--- config.mk ---
export PLATFORM = asap7
export DESIGN_NAME = mult_entry_ctrl_flat
export DESIGN_NICKNAME = d
export VERILOG_FILES = /design/src/rtl/mult_ctrl_pkg.sv /design/src/rtl/mult_entry_ctrl_if.sv /design/src/rtl/mult_entry_ctrl_dec_accum.sv /design/src/rtl/mult_entry_ctrl.sv /design/src/flat_wrapper.sv
export SDC_FILE = /design/constraint.sdc
export NUM_CORES = 1
export LEC_CHECK = 0
export BUFFER_PORTS_ARGS = -buffer_cell BUFx2_ASAP7_75t_R
export CORE_MARGIN = 1
export CORE_UTILIZATION = 54
export CORNER = BC
export DETAILED_ROUTE_END_ITERATION = 10
export GPL_TIMING_DRIVEN = 0
export HOLD_SLACK_MARGIN = 10.0
export PLACE_DENSITY = 0.76
export SYNTH_ARGS = -nofsm -noshare
export SYNTH_HDL_FRONTEND = slang
export SYNTH_HIERARCHICAL = 1
export SYNTH_MINIMUM_KEEP_SIZE = 0
export SYNTH_SLANG_ARGS = --single-unit
export TNS_END_PERCENT = 30
--- constraint.sdc ---
# times in ps, capacitances in fF
create_clock -name clk -period 305 [get_ports clk]
set_input_delay 30.5 -clock clk [delete_from_list [all_inputs] [get_ports clk]]
set_output_delay 30.5 -clock clk [all_outputs]
set_load 0.5 [all_outputs]
--- src/rtl/mult_ctrl_pkg.sv ---
// Shared types and key codes for the multiplier entry sequencer.
package mult_ctrl_pkg;

  typedef enum logic [2:0] {
    ENTRY_A = 3'd0,
    ENTRY_B = 3'd1,
    START   = 3'd2,
    WAIT    = 3'd3,
    SHOW    = 3'd4
  } ctrl_state_t;

  localparam logic [3:0] KEY_ENTER = 4'hA;
  localparam logic [3:0] KEY_CLEAR = 4'hB;

  function automatic logic is_digit(input logic [3:0] key);
    return (key <= 4'd9);
  endfunction

endpackage

--- src/rtl/mult_entry_ctrl_if.sv ---
// Keypad-side and multiplier-side signals of the entry sequencer.
interface mult_entry_ctrl_if #(
  parameter int OP_W  = 10,
  parameter int CNT_W = 2
);
  logic             data_available;
  logic [3:0]       dato_i;
  logic [OP_W-1:0]  mult_a;
  logic [OP_W-1:0]  mult_b;
  logic             mult_start;
  logic             mult_done;
  logic             result_valid;
  logic             busy;
  logic             entry_sel;
  logic [CNT_W-1:0] digit_cnt;
  logic             timeout_o;

  modport master (
    input  data_available,
    input  dato_i,
    input  mult_done,
    output mult_a,
    output mult_b,
    output mult_start,
    output result_valid,
    output busy,
    output entry_sel,
    output digit_cnt,
    output timeout_o
  );

  modport slave (
    output data_available,
    output dato_i,
    output mult_done,
    input  mult_a,
    input  mult_b,
    input  mult_start,
    input  result_valid,
    input  busy,
    input  entry_sel,
    input  digit_cnt,
    input  timeout_o
  );

endinterface

--- src/rtl/mult_entry_ctrl_dec_accum.sv ---
// Decimal-to-binary operand accumulator: val <= val*10 + digit, up to N_DIGITS digits.
module dec_accum #(
  parameter int OP_W     = 10,
  parameter int N_DIGITS = 3,
  parameter int CNT_W    = 2
) (
  input  logic             clk,
  input  logic             rst,
  input  logic             clr,
  input  logic             load_digit,
  input  logic [3:0]       digit,
  output logic [OP_W-1:0]  val,
  output logic [CNT_W-1:0] cnt
);

  logic [OP_W-1:0] times10;

  // Digit limit keeps val below 10^N_DIGITS, so the shift-add never overflows.
  assign times10 = (val << 3) + (val << 1);

  always_ff @(posedge clk) begin
    if (!rst) begin
      val <= '0;
      cnt <= '0;
    end else if (clr) begin
      if (load_digit) begin
        val <= OP_W'(digit);
        cnt <= CNT_W'(1);
      end else begin
        val <= '0;
        cnt <= '0;
      end
    end else if (load_digit && (cnt < CNT_W'(N_DIGITS))) begin
      val <= times10 + OP_W'(digit);
      cnt <= cnt + CNT_W'(1);
    end
  end

endmodule

--- src/rtl/mult_entry_ctrl.sv ---
// Keypad-to-multiplier entry sequencer. Optional idle auto-clear with macro ENTRY_TIMEOUT_EN.
//
// state   | meaning
// ENTRY_A | collecting digits of operand A
// ENTRY_B | collecting digits of operand B
// START   | one-cycle start pulse to the multiplier
// WAIT    | multiplier running, keys dropped
// SHOW    | result valid, operands held for display
module mult_entry_ctrl
  import mult_ctrl_pkg::*;
#(
  parameter int N_DIGITS    = 3,
  parameter int OP_W        = 10,
  parameter int TIMEOUT_CYC = 135000000
) (
  input logic              clk,
  input logic              rst,
  mult_entry_ctrl_if.master bus
);

  localparam int CNT_W = $clog2(N_DIGITS + 1);

  ctrl_state_t      state_q, state_d;
  logic             da_q;
  logic             key_ev;
  logic             key_dig, key_ent, key_clr;
  logic             clr_a, clr_b, ld_a, ld_b;
  logic             tmo_hit;
  logic [OP_W-1:0]  val_a, val_b;
  logic [CNT_W-1:0] cnt_a, cnt_b;

  assign key_ev  = bus.data_available & ~da_q;
  assign key_dig = key_ev & is_digit(bus.dato_i);
  assign key_ent = key_ev & (bus.dato_i == KEY_ENTER);
  assign key_clr = key_ev & (bus.dato_i == KEY_CLEAR);

  always_ff @(posedge clk) begin
    if (!rst) begin
      state_q <= ENTRY_A;
      da_q    <= 1'b0;
    end else begin
      state_q <= state_d;
      da_q    <= bus.data_available;
    end
  end

  always_comb begin
    state_d = state_q;
    clr_a   = 1'b0;
    clr_b   = 1'b0;
    ld_a    = 1'b0;
    ld_b    = 1'b0;
    unique case (state_q)
      ENTRY_A: begin
        if (key_dig) begin
          ld_a = 1'b1;
        end else if (key_ent) begin
          state_d = ENTRY_B;
          clr_b   = 1'b1;
        end else if (key_clr) begin
          clr_a = 1'b1;
        end
      end
      ENTRY_B: begin
        if (key_dig) begin
          ld_b = 1'b1;
        end else if (key_ent) begin
          state_d = START;
        end else if (key_clr) begin
          clr_a   = 1'b1;
          clr_b   = 1'b1;
          state_d = ENTRY_A;
        end
      end
      START: state_d = WAIT;
      WAIT: begin
        if (bus.mult_done) state_d = SHOW;
      end
      SHOW: begin
        // A digit here starts a fresh A with that digit already loaded.
        if (key_dig) begin
          clr_a   = 1'b1;
          ld_a    = 1'b1;
          clr_b   = 1'b1;
          state_d = ENTRY_A;
        end else if (key_clr) begin
          clr_a   = 1'b1;
          clr_b   = 1'b1;
          state_d = ENTRY_A;
        end else if (key_ent) begin
          state_d = START;
        end
      end
      default: state_d = ENTRY_A;
    endcase
    if (tmo_hit) begin
      clr_a   = 1'b1;
      clr_b   = 1'b1;
      ld_a    = 1'b0;
      ld_b    = 1'b0;
      state_d = ENTRY_A;
    end
  end

  dec_accum #(.OP_W(OP_W), .N_DIGITS(N_DIGITS), .CNT_W(CNT_W)) u_acc_a (
    .clk        (clk),
    .rst        (rst),
    .clr        (clr_a),
    .load_digit (ld_a),
    .digit      (bus.dato_i),
    .val        (val_a),
    .cnt        (cnt_a)
  );

  dec_accum #(.OP_W(OP_W), .N_DIGITS(N_DIGITS), .CNT_W(CNT_W)) u_acc_b (
    .clk        (clk),
    .rst        (rst),
    .clr        (clr_b),
    .load_digit (ld_b),
    .digit      (bus.dato_i),
    .val        (val_b),
    .cnt        (cnt_b)
  );

  assign bus.mult_a       = val_a;
  assign bus.mult_b       = val_b;
  assign bus.mult_start   = (state_q == START);
  assign bus.busy         = (state_q == START) || (state_q == WAIT);
  assign bus.result_valid = (state_q == SHOW);
  assign bus.entry_sel    = (state_q != ENTRY_A);
  assign bus.digit_cnt    = bus.entry_sel ? cnt_b : cnt_a;

`ifdef ENTRY_TIMEOUT_EN
  localparam int TMO_W = (TIMEOUT_CYC > 1) ? $clog2(TIMEOUT_CYC) : 1;

  logic [TMO_W-1:0] idle_q;
  logic             idle_run;
  logic             tmo_q;

  assign idle_run = ((state_q == ENTRY_A) && (cnt_a != '0)) || (state_q == ENTRY_B);
  // A key arriving in the expiry cycle takes precedence and reloads the timer.
  assign tmo_hit  = idle_run && (idle_q == '0) && !key_ev;

  always_ff @(posedge clk) begin
    if (!rst) begin
      idle_q <= TMO_W'(TIMEOUT_CYC - 1);
      tmo_q  <= 1'b0;
    end else begin
      tmo_q <= tmo_hit;
      if (!idle_run || key_ev || tmo_hit || (state_d != state_q)) begin
        idle_q <= TMO_W'(TIMEOUT_CYC - 1);
      end else begin
        idle_q <= idle_q - TMO_W'(1);
      end
    end
  end

  assign bus.timeout_o = tmo_q;
`else
  logic unused_timeout_cfg;

  assign tmo_hit            = 1'b0;
  assign bus.timeout_o      = 1'b0;
  assign unused_timeout_cfg = ^TIMEOUT_CYC;
`endif

endmodule

--- src/flat_wrapper.sv ---
// flat-port wrapper written by rule: the top's interface ports become plain ports
module mult_entry_ctrl_flat import mult_ctrl_pkg::*;
#(
  parameter int N_DIGITS    = 3,
  parameter int OP_W        = 10,
  parameter int TIMEOUT_CYC = 135000000
)
  (clk, rst, bus_data_available, bus_dato_i, bus_mult_done, bus_mult_a, bus_mult_b, bus_mult_start, bus_result_valid, bus_busy, bus_entry_sel, bus_digit_cnt, bus_timeout_o);
  mult_entry_ctrl_if #(.OP_W(OP_W), .CNT_W(2)) bus_i ();
  input logic clk;
  input logic rst;
  input wire logic [$bits(bus_i.data_available)-1:0] bus_data_available;
  input wire logic [$bits(bus_i.dato_i)-1:0] bus_dato_i;
  input wire logic [$bits(bus_i.mult_done)-1:0] bus_mult_done;
  output wire logic [$bits(bus_i.mult_a)-1:0] bus_mult_a;
  output wire logic [$bits(bus_i.mult_b)-1:0] bus_mult_b;
  output wire logic [$bits(bus_i.mult_start)-1:0] bus_mult_start;
  output wire logic [$bits(bus_i.result_valid)-1:0] bus_result_valid;
  output wire logic [$bits(bus_i.busy)-1:0] bus_busy;
  output wire logic [$bits(bus_i.entry_sel)-1:0] bus_entry_sel;
  output wire logic [$bits(bus_i.digit_cnt)-1:0] bus_digit_cnt;
  output wire logic [$bits(bus_i.timeout_o)-1:0] bus_timeout_o;
  assign bus_i.data_available = bus_data_available;
  assign bus_i.dato_i = bus_dato_i;
  assign bus_i.mult_done = bus_mult_done;
  assign bus_mult_a = bus_i.mult_a;
  assign bus_mult_b = bus_i.mult_b;
  assign bus_mult_start = bus_i.mult_start;
  assign bus_result_valid = bus_i.result_valid;
  assign bus_busy = bus_i.busy;
  assign bus_entry_sel = bus_i.entry_sel;
  assign bus_digit_cnt = bus_i.digit_cnt;
  assign bus_timeout_o = bus_i.timeout_o;
  mult_entry_ctrl #(.N_DIGITS(N_DIGITS), .OP_W(OP_W), .TIMEOUT_CYC(TIMEOUT_CYC)) u_core (.clk(clk), .rst(rst), .bus(bus_i));
endmodule
---- Word-level counts from Yosys, hierarchy flattened ----
Index checks and enable logic that the tools add are counted.
cells by class
  eq/ne operators ......................... 12
  bitwise gates (word level) .............. 5
  mux-type cells .......................... 34
  $lt $le $gt $ge ......................... 3
  reductions and logical operators ........ 10
  $add $sub $neg .......................... 6
operators with widths
  kind                                                                      count
  10-bit two-way mux                                                        4
  3-bit two-way mux                                                         9
  10-bit adder                                                              2
  10-bit by 4-bit adder with 10-bit output                                  2
  3-bit case mux with 5 select lines                                        1
  1-bit two-way mux                                                         11
  2-bit two-way mux                                                         5
  4-bit equality test (second input constant)                               2
  4-bit two-way mux                                                         2
  3-bit by 2-bit equality test with 1-bit output (second input constant)    2
  2-bit inequality test (second input constant)                             3
  6-bit AND reduction                                                       1
  2-bit by 1-bit adder with 2-bit output (second input constant)            2
  1-bit bitwise AND                                                         4
  4-bit less-or-equal comparator (second input constant)                    1
  2-bit < comparator (second input constant)                                2
  4-bit by 1-bit inequality test with 1-bit output (second input constant)  1
  2-bit nonzero test                                                        2
  2-bit OR reduction                                                        2
  3-bit by 1-bit equality test with 1-bit output (second input constant)    1
  3-bit equality test (second input constant)                               1
  3-bit logical NOT                                                         1
  3-bit by 1-bit inequality test with 1-bit output (second input constant)  1
  1-bit case mux with 3 select lines                                        1
  6 further kinds                                                           7
word-level totals
  register bits after elaboration ......... 28
  logic and storage cells ................. 76

---- Longest topological paths before layout ----
Gate-level depths: netlist of the first run.
  word-level depth ........................ 8
  depth in mapped cells ................... 14

---- By module ----
Netlist of the first run, hierarchy kept.
modules (own cells, without submodules)
  module           times used  sequential area each (sq um)  cells each  area an instance (sq um)
  dec_accum        2           3.499                         146         17.029
  mult_entry_ctrl  1           1.166                         58          6.415

---- Worst setup path before layout of the first run ----
OpenSTA, ideal clock, no wires.
  path type ............................... register -> register
  start point ............................. reg u_core.u_acc_a.val[0]
  end point ............................... reg u_core.u_acc_a.val[8]
  path buffers ............................ 0
  stages on the path, launching flop included .. 11
  slack ................................... 2.0 ps
  period minus slack after synthesis ...... 303.0 ps
  arrival ................................. 293.7 ps
  cells stage by stage .................... DFFHQNx1 FAx1 INVx1 FAx1 NOR2x1 OR3x1 OA211x2 AO21x1 OA211x2 XNOR2x1 AO32x1
between the ends
  cells in the longest elaborated chain, start to end .. 4
ends and longest elaborated chain
  element                                   RTL line                         RTL
  start, declared                           mult_entry_ctrl_dec_accum.sv:12  output logic [OP_W-1:0] val,
  start signal, assigned                    mult_entry_ctrl_dec_accum.sv:27  val <= OP_W'(digit);
  start signal, assigned                    mult_entry_ctrl_dec_accum.sv:34  val <= times10 + OP_W'(digit);
  10-bit adder                              mult_entry_ctrl_dec_accum.sv:19  assign times10 = (val << 3) + (val << 1);
  10-bit by 4-bit adder with 10-bit output  mult_entry_ctrl_dec_accum.sv:34
  10-bit two-way mux                        mult_entry_ctrl_dec_accum.sv:33  end else if (load_digit && (cnt < CNT_W'(N_DIGITS))) begin
  10-bit two-way mux                        mult_entry_ctrl_dec_accum.sv:25  end else if (clr) begin
No other way between the ends. The select of a mux whose other input is x is not followed.
A chain may end at the register's enable or synchronous reset.

---- Worst setup path in the final report of the first run ----
Ends and elaborated chain as after synthesis.

==> results of run 1 <==
==> worst paths after layout <==
kind	endpoint	cells after the start
setup reg to reg	u_core/u_acc_a/val[8]	12
hold / removal	u_core/state_q[0]	2
hold reg to reg	u_core/u_acc_a/val[9]	2
setup / recovery	u_core/u_acc_a/val[8]	12
==> registers in the layout, summed over array words and instances, names as in the netlist <==
| name | cells |
|---|---|
| u_core/u_acc_a/val | 10 |
| u_core/state_q | 3 |
| u_core/u_acc_b/cnt | 2 |
| u_core/da_q | 1 |
| u_core/u_acc_b/val | 10 |
| u_core/u_acc_a/cnt | 2 |
==> per-stage QoR <==
stage / TNS [ps] / setup slack (ps) / power (mW) / hold WS [ps]
finish: 0 / 7.19 / 0.575 / 15.1
global route: -2.68 / -1.98 / 0.595 / 14.1
CTS: -0.740 / -0.740 / 0.572 / 14.1
detailed placement: -47.3 / -24.3 / 0.518 / 46.5
global placement: -39.7 / -20.7 / 0.516 / 45.9
floorplan: 0 / 1.97 / 0.470 / 30.7
==> cells by family (layout without fill, tap and decap cells) <==
logic type,Yosys count,in the layout
XOR/XNOR,36,36
AND/OR/NAND/NOR,109,109
flip-flops,28,28
buffers and inverters,68,113
other,1,1
AO/OA/AOI/OAI,102,102
adder cells (fa/ha/maj),6,6
==> routing by layer <==
metal / up-vias / part of all wire [%]
M4: 18 / 7.7
M3: 160 / 49
M5: 0 / 1.7
M7: - / 0
M1: 1276 / -
M6: 0 / 0
M2: 1695 / 41
==> power breakdown <==
part | internal, mW | switching (mW) | leakage (nW)
Sequential | 0.165 | 0.0170 | 4.64
Clock | 0.0136 | 0.0413 | 0.130
Combinational | 0.179 | 0.159 | 29.6
==> cell usage after synthesis (2+ instances only) <==
cell type  count
BUFx2         12
NAND2x1       14
MAJx2          2
OA22x2         3
OAI21x1        6
OR3x1         17
OA211x2       19
BUFx6f         5
BUFx4f         2
XNOR2x1        8
OAI22x1        2
DFFHQNx1      28
AO33x2         2
AND2x2        24
XOR2x2        10
OR4x1          4
AO22x1         2
BUFx3          3
AO32x1        12
AO221x1        7
OR2x2          7
OA21x2        17
AND4x1         3
AND3x1        19
AO21x1        32
XNOR2x2       18
NOR2x1        16
INVx1         46
FAx1           4
==> timing repair <==
item,in CTS,in global routing
setup buffers,1,7
pin swaps,5,5
hold buffers,1,0
hold endpoints to repair,1,0
setup endpoints to repair,2,2
gates resized for setup,6,1
==> final cells by class <==
type | count | area [um^2] | share of cell area (%)
Buffer | 22 | 2.16 | 4.71
Tap cell | 62 | 1.81 | 3.95
Sequential cell | 28 | 8.18 | 17.9
Inverter | 46 | 2.07 | 4.52
Multi-Input combinational cell | 253 | 28.2 | 61.5
Clock buffer | 3 | 0.219 | 0.477
Tie cell | 1 | 0.0437 | 0.0955
Timing Repair Buffer | 42 | 3.18 | 6.94
==> results.md, run 1 <==
* Post-DR vias/cell at 6.89
* Starting density of the core at 56.3%
* PortBufs at 33
* Max H-tree Level at 1
* Area after DPL at 44.7 um^2
* Reg clk slew, reported paths at 34 ps
* LEAKAGE at 34.4 nW
* Commonest non-fill, non-tap cells in the layout: BUFx2, INVx1, AO21x1, DFFHQNx1, AND2x2
* Boundary pin count at 35
* Die width at 10.7 um
* Yosys reg bits at 28
* Peak supply drop at 3.06 mV
* RSZ-0062 raised after global routing: yes
* M4 wire len at 58 um
* First-pass GRT wire length at 1240 um
* Design area at 45.8 um^2
* Synth top area cells: DFFHQNx1, XNOR2x2, AO21x1
* Routed wire length at 752 um
* Synthesis Warnings at 35
* PD cells at 12600 nW/um^2
* FF-to-FF setup slack at 7 ps
* M2 Resource Use GR at 19.4%
* Syn_nets at 362
* Fillcell total at 427
* Fin crit share at 97.6%
* XOR/XNOR Fraction of Synth Area at 14.6%
* Setup crit start kind: register
* Sequential fraction of the synthesis area at 20.2%
* Setup CP Type: register to register
* Slew headroom at 83.9%
* M4 usage at 1.84%
* Total number of vias at 3149
* Synth-to-layout area growth at 13.2%
* Post-synth top area cell: DFFHQNx1
* Prevailing post-synth register cell: DFFHQNx1
* Synthesized area per cell at 0.116 um^2
* CTS sink count at 28
* Complex-gate fraction of the synthesized area at 27.6%
* Worst skew pair latency at 38 ps
* RD Place Congestion at 0.540
* Min-delay worst type: input port to register
* Min-Delay Startpoint: rst
* WL/cell at 1.65 um
* Main combinational cell family by area after synthesis: compound AO/OA/AOI/OAI gates
* F_max at 3360 MHz
* Final hold vios at 0
* Site Rows at 31
* Max Cap Violations at 0
* Fin cells at 457
* CP endpoint kind: register
* Proportion of netlist area held by the largest area contributor at 20.2%
* Core Area at 71.9 um^2
* Adder-cell share of the synthesized area at 2.67%
* DR pass1 iterations at 4
* Commonest non-fill, non-tap cell in the layout: BUFx2
* Final ANT Viol Nets at 0
* Crit Path Max Fanout at 4
* Slew @ Worst Pin at 51.6 ps
* Final core occ at 63.7%
* Min Tclk post-route at 298 ps
* Critical path required time at 346 ps
* # DRC at 0
* Iter 0 DRT Violations at 143
* Root Driver: BUFx2
* Layout cell share with drive strength beyond 1 at 45.3%
* Setup Skew at 3.54 ps
* M3 wire length at 371 um
* Gr usage total at 8.14%
* Yosys cell types at 35
* Congestion Overflow GR at 0
* CP Buf/Inv Count at 1
* DRT M2 WL at 308 um
* Critical Path Max Stage Delay at 54 ps
* Worst R2R Start: u_core/u_acc_a/val[0]
* Pin count of the biggest net entering global routing at 15
* Simple-gate share of the synthesized area at 24.8%
* Synth Cell Area at 40.5 um^2
* Fin. max-slew vios at 0
* Number of global-route vias before repair at 2837
* CP Cell Sequence: INVx1 > AND2x2 > NAND2x1 > AO21x1 > FAx1 > NOR2x1 > OR3x1 > OA211x2 > AO21x1 > OA211x2 > XNOR2x1 > AO32x1
* CP startpoint: u_core/u_acc_a/val[0]
* Die area at 114 um^2
* GRT Max-Usage Layer: M2
* Final setup violating endpoints at 0
* Die height at 10.7 um
* Status: completed
* Nets at 409
* Delay-heaviest family, CP: compound AO/OA/AOI/OAI gates
* ANT cells at 0
* Crit-path slowest cell: DFFHQNx1
* Inserted Clock Buffers at 3
* Hpwl dp at 592 um
* GRT M3 Usage at 16.7%
* Worst path arrival time at 339 ps
* Share of synthesized registers carrying an async set or reset at 0%
* Cells after synthesis at 350
* CTS tree: built
* Clock tree buffer depth at 2
* Dpl cells at 445
Note: power is estimated with default switching activity, not from simulation.
==> inputs of run 2 (changes only) <==
CORE_UTILIZATION = 55   (was 54)
CTS_BUF_LIST = BUFx2_ASAP7_75t_R   (was not set)
PLACE_DENSITY = 0.77   (was 0.76)
==> run 2 against run 1 <==
  * Clock power grew 8.7%
  * Critical path depth increased by 2
  * Sequential share of layout area down 0.064 points
  * Die area decreased by 1.5%
  * Clock skew up 0.85 ps
  * Via count fell by 1.9%
  * Global-route usage barely moved
  * Setup slack lost 6.6 ps
  * Critical path type unchanged
  * Largest cell class unchanged
  * Largest power group unchanged
==> results.md, run 2 (synthesized netlist as in run 1, its figures left out) <==
* Status: completed
* Register area at 8.19 um^2 (+0.18%)
* Hpwl dp at 592 um (about the same)
* # DRC at 0 (unchanged)
* Final setup violating endpoints at 0 (unchanged)
* Clock tree buffer depth at 2 (unchanged)
* Setup crit start kind: register
* CTS tree: built
* Worst skew pair latency at 39 ps (about the same)
* Area after DPL at 44.7 um^2 (unchanged)
* Final hold vios at 0 (unchanged)
* ANT cells at 0 (unchanged)
* Critical Path Max Stage Delay at 45 ps (-10 ps)
* Slew headroom at 81.8% (-2.0 points)
* Gr usage total at 8.11% (-0.034 points)
* Die area at 112 um^2 (-1.5%)
* Congestion Overflow GR at 0 (unchanged)
* RD Place Congestion at 0.560 (+3.7%)
* Post-DR vias/cell at 6.72 (-2.5%)
* M4 wire len at 52 um (-10%)
* Nets at 411 (+0.49%)
* Max H-tree Level at 1 (unchanged)
* Number of global-route vias before repair at 2880 (+1.5%)
* PD cells at 12600 nW/um^2 (+0.57%)
* GRT M3 Usage at 17.5% (+0.86 points)
* M4 usage at 2.34% (+0.50 points)
* Worst path arrival time at 343 ps (+5 ps)
* Root Driver: BUFx2
* Die height at 10.6 um (-0.74%)
* Pre-CTS WS at -23.1 ps (+1.18 ps)
* Fin crit share at 99.8% (+2.2 points)
* Slew @ Worst Pin at 58.1 ps (+6.51 ps)
* Fin. max-slew vios at 0 (unchanged)
* Synth-to-layout area growth at 13.8%
* Reg clk slew, reported paths at 37 ps (+3 ps)
* CP endpoint kind: register
* First-pass GRT wire length at 1230 um (-1.0%)
* DRT M2 WL at 302 um (-1.9%)
* Delay-heaviest family, CP: compound AO/OA/AOI/OAI gates
* Setup CP Type: register to register
* Max Cap Violations at 0 (unchanged)
* F_max at 3280 MHz (-2.2%)
* Final Total Pwr at 0.582 mW (+1.1%)
* M2 Resource Use GR at 18.0% (-1.3 points)
* M3 wire length at 386 um (+4.0%)
* Crit Path Max Fanout at 4 (unchanged)
* LEAKAGE at 34.7 nW (+1.0%)
* Core Area at 71.4 um^2 (-0.63%)
* Hold slack at 13.1 ps (-2.04 ps)
* Final core occ at 64.5% (+0.75 points)
* Area of the multi-input gates at 28.2 um^2 (unchanged)
* Crit-path slowest cell: DFFHQNx1
* Setup Skew at 4.39 ps (+0.845 ps)
* Total number of vias at 3090 (-1.9%)
* Pin count of the biggest net entering global routing at 17 (+2)
* CP Buf/Inv Count at 3 (+2)
* Iter 0 DRT Violations at 53 (-63%)
* Design area at 46.1 um^2 (+0.54%)
* DR pass1 iterations at 4 (unchanged)
* Die width at 10.6 um (-0.74%)
* Layout cell share with drive strength beyond 1 at 45.7% (+0.41 points)
* Final ANT Viol Nets at 0 (unchanged)
* Inserted Clock Buffers at 3 (unchanged)
* WL/cell at 1.63 um (-0.78%)
* Peak supply drop at 3.31 mV (+8.1%)
* CTS sink count at 28 (unchanged)
* Site Rows at 31 (unchanged)
* Fillcell total at 449 (+5.2%)
* RSZ-0062 raised after global routing: yes
* Biggest regs: u_core/u_acc_a/val (10), u_core/u_acc_b/val (10), u_core/state_q (3)
* CP Cell Sequence: BUFx6f > INVx1 > AND2x2 > INVx2 > NAND2x1 > AO21x1 > FAx1 > NOR2x1 > OR3x1 > OA211x2 > AO21x1 > OA211x2 > XNOR2x1 > AO32x1
* Min Tclk post-route at 304 ps (+6.61 ps)
* GRT Max-Usage Layer: M2
* Commonest non-fill, non-tap cell in the layout: BUFx2
* Setup WS post-layout at 0.577 ps (-6.61 ps)
* Commonest non-fill, non-tap cells in the layout: BUFx2, INVx1, AO21x1, DFFHQNx1, AND2x2
* Setup TNS at 0 ps (unchanged)
* Fin cells at 460 (+0.66%)
* Boundary pin count at 35 (unchanged)
* Critical path required time at 344 ps (-2 ps)
* Starting density of the core at 56.7% (+0.36 points)
* Min-delay worst type: input port to register
* PortBufs at 33 (unchanged)
* Routed wire length at 751 um (-0.13%)
* Dpl cells at 445 (unchanged)
==> run 2: cell count changes in the layout (fill, tap and decap cells not counted) <==
cell / before / now
BUFx3: 11 / 13
DFFHQNx1: 27 / 26
DFFHQNx2: 1 / 2
INVx1: 42 / 43
INVx2: 4 / 3
INVx3: 0 / 1
==> run 2: report_power, final <==
group	leakage, nW	internal (mW)	total (mW)	switching [mW]
sequential	4.68	0.165	0.182	0.0169
clock	0.179	0.0156	0.0597	0.0441
combinational	29.8	0.179	0.340	0.160
==> run 2: final timing paths <==
kind / startpoint / end / slack [ps] / cells after the start
min reg2reg: u_core/u_acc_b/val[9] / u_core/u_acc_b/val[9] / 48 / 2
min: rst / u_core/state_q[0] / 13 / 2
max reg2reg: u_core/u_acc_b/val[1] / u_core/u_acc_b/val[8] / 0.6 / 14
max: u_core/u_acc_b/val[1] / u_core/u_acc_b/val[8] / 0.6 / 14
==> run 2: routing by layer <==
metal / up-vias / part of all wire (%)
M1: 1281 / -
M2: 1668 / 40
M3: 128 / 51
M4: 13 / 6.9
M5: 0 / 1.3
M6: 0 / 0
M7: - / 0
==> run 2: area by class of cell <==
cell class	instances	area share (%)
Sequential cell	28	17.8
Tap cell	62	3.93
Buffer	22	4.69
Inverter	46	4.46
Clock buffer	3	0.475
Multi-Input combinational cell	253	61.1
Tie cell	1	0.0950
Timing Repair Buffer	44	7.28
Clock inverter	1	0.158
==> run 2: repair_timing <==
action / 4_1_cts / 5_1_grt
setup buffers: 6 / 4
endpoints found under the setup margin: 2 / 3
hold buffers: 1 / 0
endpoints found under the hold margin: 1 / 0
resized for setup: 6 / 1
pin swaps: 5 / 6
==> run 2: worst register-to-register path, stage by stage, from the launching register on <==
cell and delay (ps):
DFFHQNx1 45, BUFx6f 15, INVx1 9, AND2x2 19, INVx2 9, NAND2x1 7, AO21x1 18, FAx1 29
NOR2x1 18, OR3x1 24, OA211x2 30, AO21x1 15, OA211x2 29, XNOR2x1 15, AO32x1 22
==> inputs of run 3 (changes only) <==
--- a/config.mk
+++ b/config.mk
@@ -15,2 +15,3 @@
 export HOLD_SLACK_MARGIN = 10.0
+export MAX_ROUTING_LAYER = M5
 export PLACE_DENSITY = 0.77
==> constraint.sdc (replaced) <==
# times in ps, capacitances in fF
create_clock -name clk -period 305 [get_ports clk]
set_input_delay 61 -clock clk [delete_from_list [all_inputs] [get_ports clk]]
set_output_delay 61 -clock clk [all_outputs]
set_load 0.5 [all_outputs]
==> run 3 against run 2 <==
  * Hold slack better by 20 ps
  * Clock power grew 3%
  * Critical endpoint is now u_core/u_acc_a/val[8]
  * Final cell count decreased by 0.87%
  * Sequential share of layout area about the same
  * Largest cell class unchanged
  * Largest power group unchanged
  * Sequential power hardly changed
==> results.md, run 3 (synthesized netlist as in run 1, its figures left out) <==
* Core Area at 71.4 um^2 (unchanged)
* Site Rows at 31 (unchanged)
* Reg clk slew, reported paths at 37 ps (about the same)
* Setup Skew at 3.65 ps (-0.741 ps)
* ANT cells at 0 (unchanged)
* Worst path arrival time at 334 ps (-9 ps)
* Setup TNS at 0 ps (unchanged)
* Die width at 10.6 um (unchanged)
* RSZ-0062 raised after global routing: yes
* Setup crit start kind: register
* Max H-tree Level at 1 (unchanged)
* CTS sink count at 28 (unchanged)
* Starting density of the core at 56.7% (unchanged)
* Final setup violating endpoints at 0 (unchanged)
* Boundary pin count at 35 (unchanged)
* Commonest non-fill, non-tap cells in the layout: BUFx2, INVx1, AO21x1, DFFHQNx1, AND2x2
* FF-to-FF End: u_core/u_acc_a/val[8]
* Pint at 0.359 mW (-0.16%)
* Area of the multi-input gates at 28.2 um^2 (+0.26%)
* LEAKAGE at 34.6 nW (-0.19%)
* Synth-to-layout area growth at 13.7% (about the same)
* RD Place Congestion at 0.604 (+7.8%)
* Hpwl dp at 595 um (+0.49%)
* Nets at 407 (-0.97%)
* FF-to-FF setup slack at 1 ps (about the same)
* Max Cap Violations at 0 (unchanged)
* Die area at 112 um^2 (unchanged)
* WL/cell at 1.68 um (+2.9%)
* Min Tclk post-route at 304 ps (-0.651 ps)
* Root Driver: BUFx2
* Switch Pwr at 0.225 mW (+1.8%)
* CP endpoint: u_core/u_acc_a/val[8]
* Fin crit share at 99.6% (-0.21 points)
* Clock tree buffer depth at 2 (unchanged)
* Critical path required time at 335 ps (-9 ps)
* CP startpoint: u_core/u_acc_a/val[0]
* Number of global-route vias before repair at 2868 (-0.42%)
* Post-DR vias/cell at 6.87 (+2.3%)
* F_max at 3290 MHz (+0.21%)
* CTS tree: built
* Dpl cells at 445 (unchanged)
* Register area at 8.19 um^2 (unchanged)
* Seq pwr share at 31.2% (about the same)
* Combinational power share at 58.3% (about the same)
* Pin count of the biggest net entering global routing at 17 (unchanged)
* Commonest non-fill, non-tap cell in the layout: BUFx2
* Slew headroom at 82.3% (+0.51 points)
* R2R depth at 10 (-4)
* First-pass GRT wire length at 1250 um (+1.4%)
* PortBufs at 33 (unchanged)
* # DRC at 0 (unchanged)
* CP endpoint kind: register
* Sw Ratio at 38.5% (+0.47 points)
* Final ANT Viol Nets at 0 (unchanged)
* Iter 0 DRT Violations at 96 (+81%)
* Final hold vios at 0 (unchanged)
* Gr usage total at 10.9% (+2.8 points)
* PD cells at 12700 nW/um^2 (+0.67%)
* Clock share of power at 10.5% (+0.2 points)
* Peak supply drop at 3.11 mV (-6.0%)
* Setup CP Type: register to register
* Slew @ Worst Pin at 56.5 ps (-1.64 ps)
* Total number of vias at 3133 (+1.4%)
* Inserted Clock Buffers at 3 (unchanged)
* Worst skew pair latency at 40 ps (about the same)
* Status: completed
* Fin cells at 456 (-0.87%)
* Min-delay worst type: input port to register
* Layout cell share with drive strength beyond 1 at 46.4% (+0.72 points)
* Die height at 10.6 um (unchanged)
* Biggest regs: u_core/u_acc_a/val (10), u_core/u_acc_b/val (10), u_core/state_q (3)
* Crit Path Max Fanout at 4 (unchanged)
* Fillcell total at 428 (-4.7%)
* Worst R2R Start: u_core/u_acc_a/val[0]
* DR pass1 iterations at 4 (unchanged)
* Routed wire length at 766 um (+2.0%)
* Congestion Overflow GR at 0 (unchanged)
* Fin. max-slew vios at 0 (unchanged)
==> run 3: cell types whose count changed in the layout (fill, tap and decap cells not counted), moves of 2 or more <==
cell   previous run  this run
BUFx3            13        11
BUFx2            49        47
INVx8             0         2
INVx1            43        39
==> run 3: power by group through the flow <==
stage | Clock, mW | Combinational, mW | Sequential, mW
after floorplan | 0 | 0.284 | 0.186
after global placement | 0 | 0.330 | 0.188
after detailed placement | 0 | 0.332 | 0.188
after CTS | 0.0617 | 0.336 | 0.182
after global routing | 0.0652 | 0.356 | 0.184
final | 0.0613 | 0.341 | 0.182
==> run 3: metal layers <==
| metal | global-route usage (%) | vias to the layer above | wire, um |
|---|---|---|---|
| M2 | 19.6 | 1699 | 310 |
| M7 | - | - | 0 |
| M6 | - | 0 | 0 |
| M3 | 17.3 | 146 | 388 |
| M5 | 1.44 | 0 | 12 |
| M4 | 1.83 | 14 | 55 |
| M1 | - | 1274 | - |
==> run 3: cell type report <==
type / instances / area share, %
clock inverters: 1 / 0.158
tie cells: 1 / 0.0950
flip-flops and latches: 28 / 17.8
inverters: 46 / 5.00
repair buffers: 40 / 6.59
well taps: 62 / 3.93
multi-input cells: 253 / 61.3
clock buffers: 3 / 0.475
plain buffers: 22 / 4.62
==> run 3: how the worst min path moves through the flow <==
| stage | slack, ps | cells past startpoint | end | start |
|---|---|---|---|---|
| 2_1_floorplan | 45 | 2 | u_core/u_acc_a/val[9] | u_core/u_acc_a/val[9] |
| 3_3_place_gp | 46 | 2 | u_core/u_acc_b/val[9] | u_core/u_acc_b/val[9] |
| 3_5_place_dp | 46 | 2 | u_core/u_acc_b/val[9] | u_core/u_acc_b/val[9] |
| 4_1_cts | 33 | 2 | u_core/da_q | bus_data_available |
| 5_1_grt | 32 | 2 | u_core/da_q | bus_data_available |
| 6_report | 33 | 2 | u_core/da_q | bus_data_available |
==> run 3: repair_timing <==
item                                    in CTS  in global routing
setup buffers                                3                  4
hold buffers                                 0                  0
gates resized for setup                      4                  8
pin swaps                                    4                  9
endpoints found under the setup margin       2                  2
==> run 3: worst max-delay path: stages, from the launching register on <==
cell      delay [ps]
DFFHQNx2          55
FAx1              52
INVx1             15
FAx1              31
NOR2x1            16
OR3x1             24
OA211x2           29
AO21x1            16
OA211x2           28
XNOR2x1            9
AO32x1            18
==> run 3: stage by stage <==
| step | cell area, um^2 | hold slack [ps] | total power [mW] | util, % | worst slack [ps] |
|---|---|---|---|---|---|
| finish | 46.0 | 33.5 | 0.585 | 64.5 | 1.23 |
| global route | 46.0 | 32.5 | 0.605 | 64.5 | -10.3 |
| CTS | 45.5 | 33.4 | 0.579 | 63.7 | -0.258 |
| detailed placement | 44.9 | 46.2 | 0.520 | 62.9 | -54.2 |
| global placement | 44.9 | 45.9 | 0.517 | 62.9 | -50.1 |
| floorplan | 40.7 | 45.1 | 0.470 | - | -0.286 |
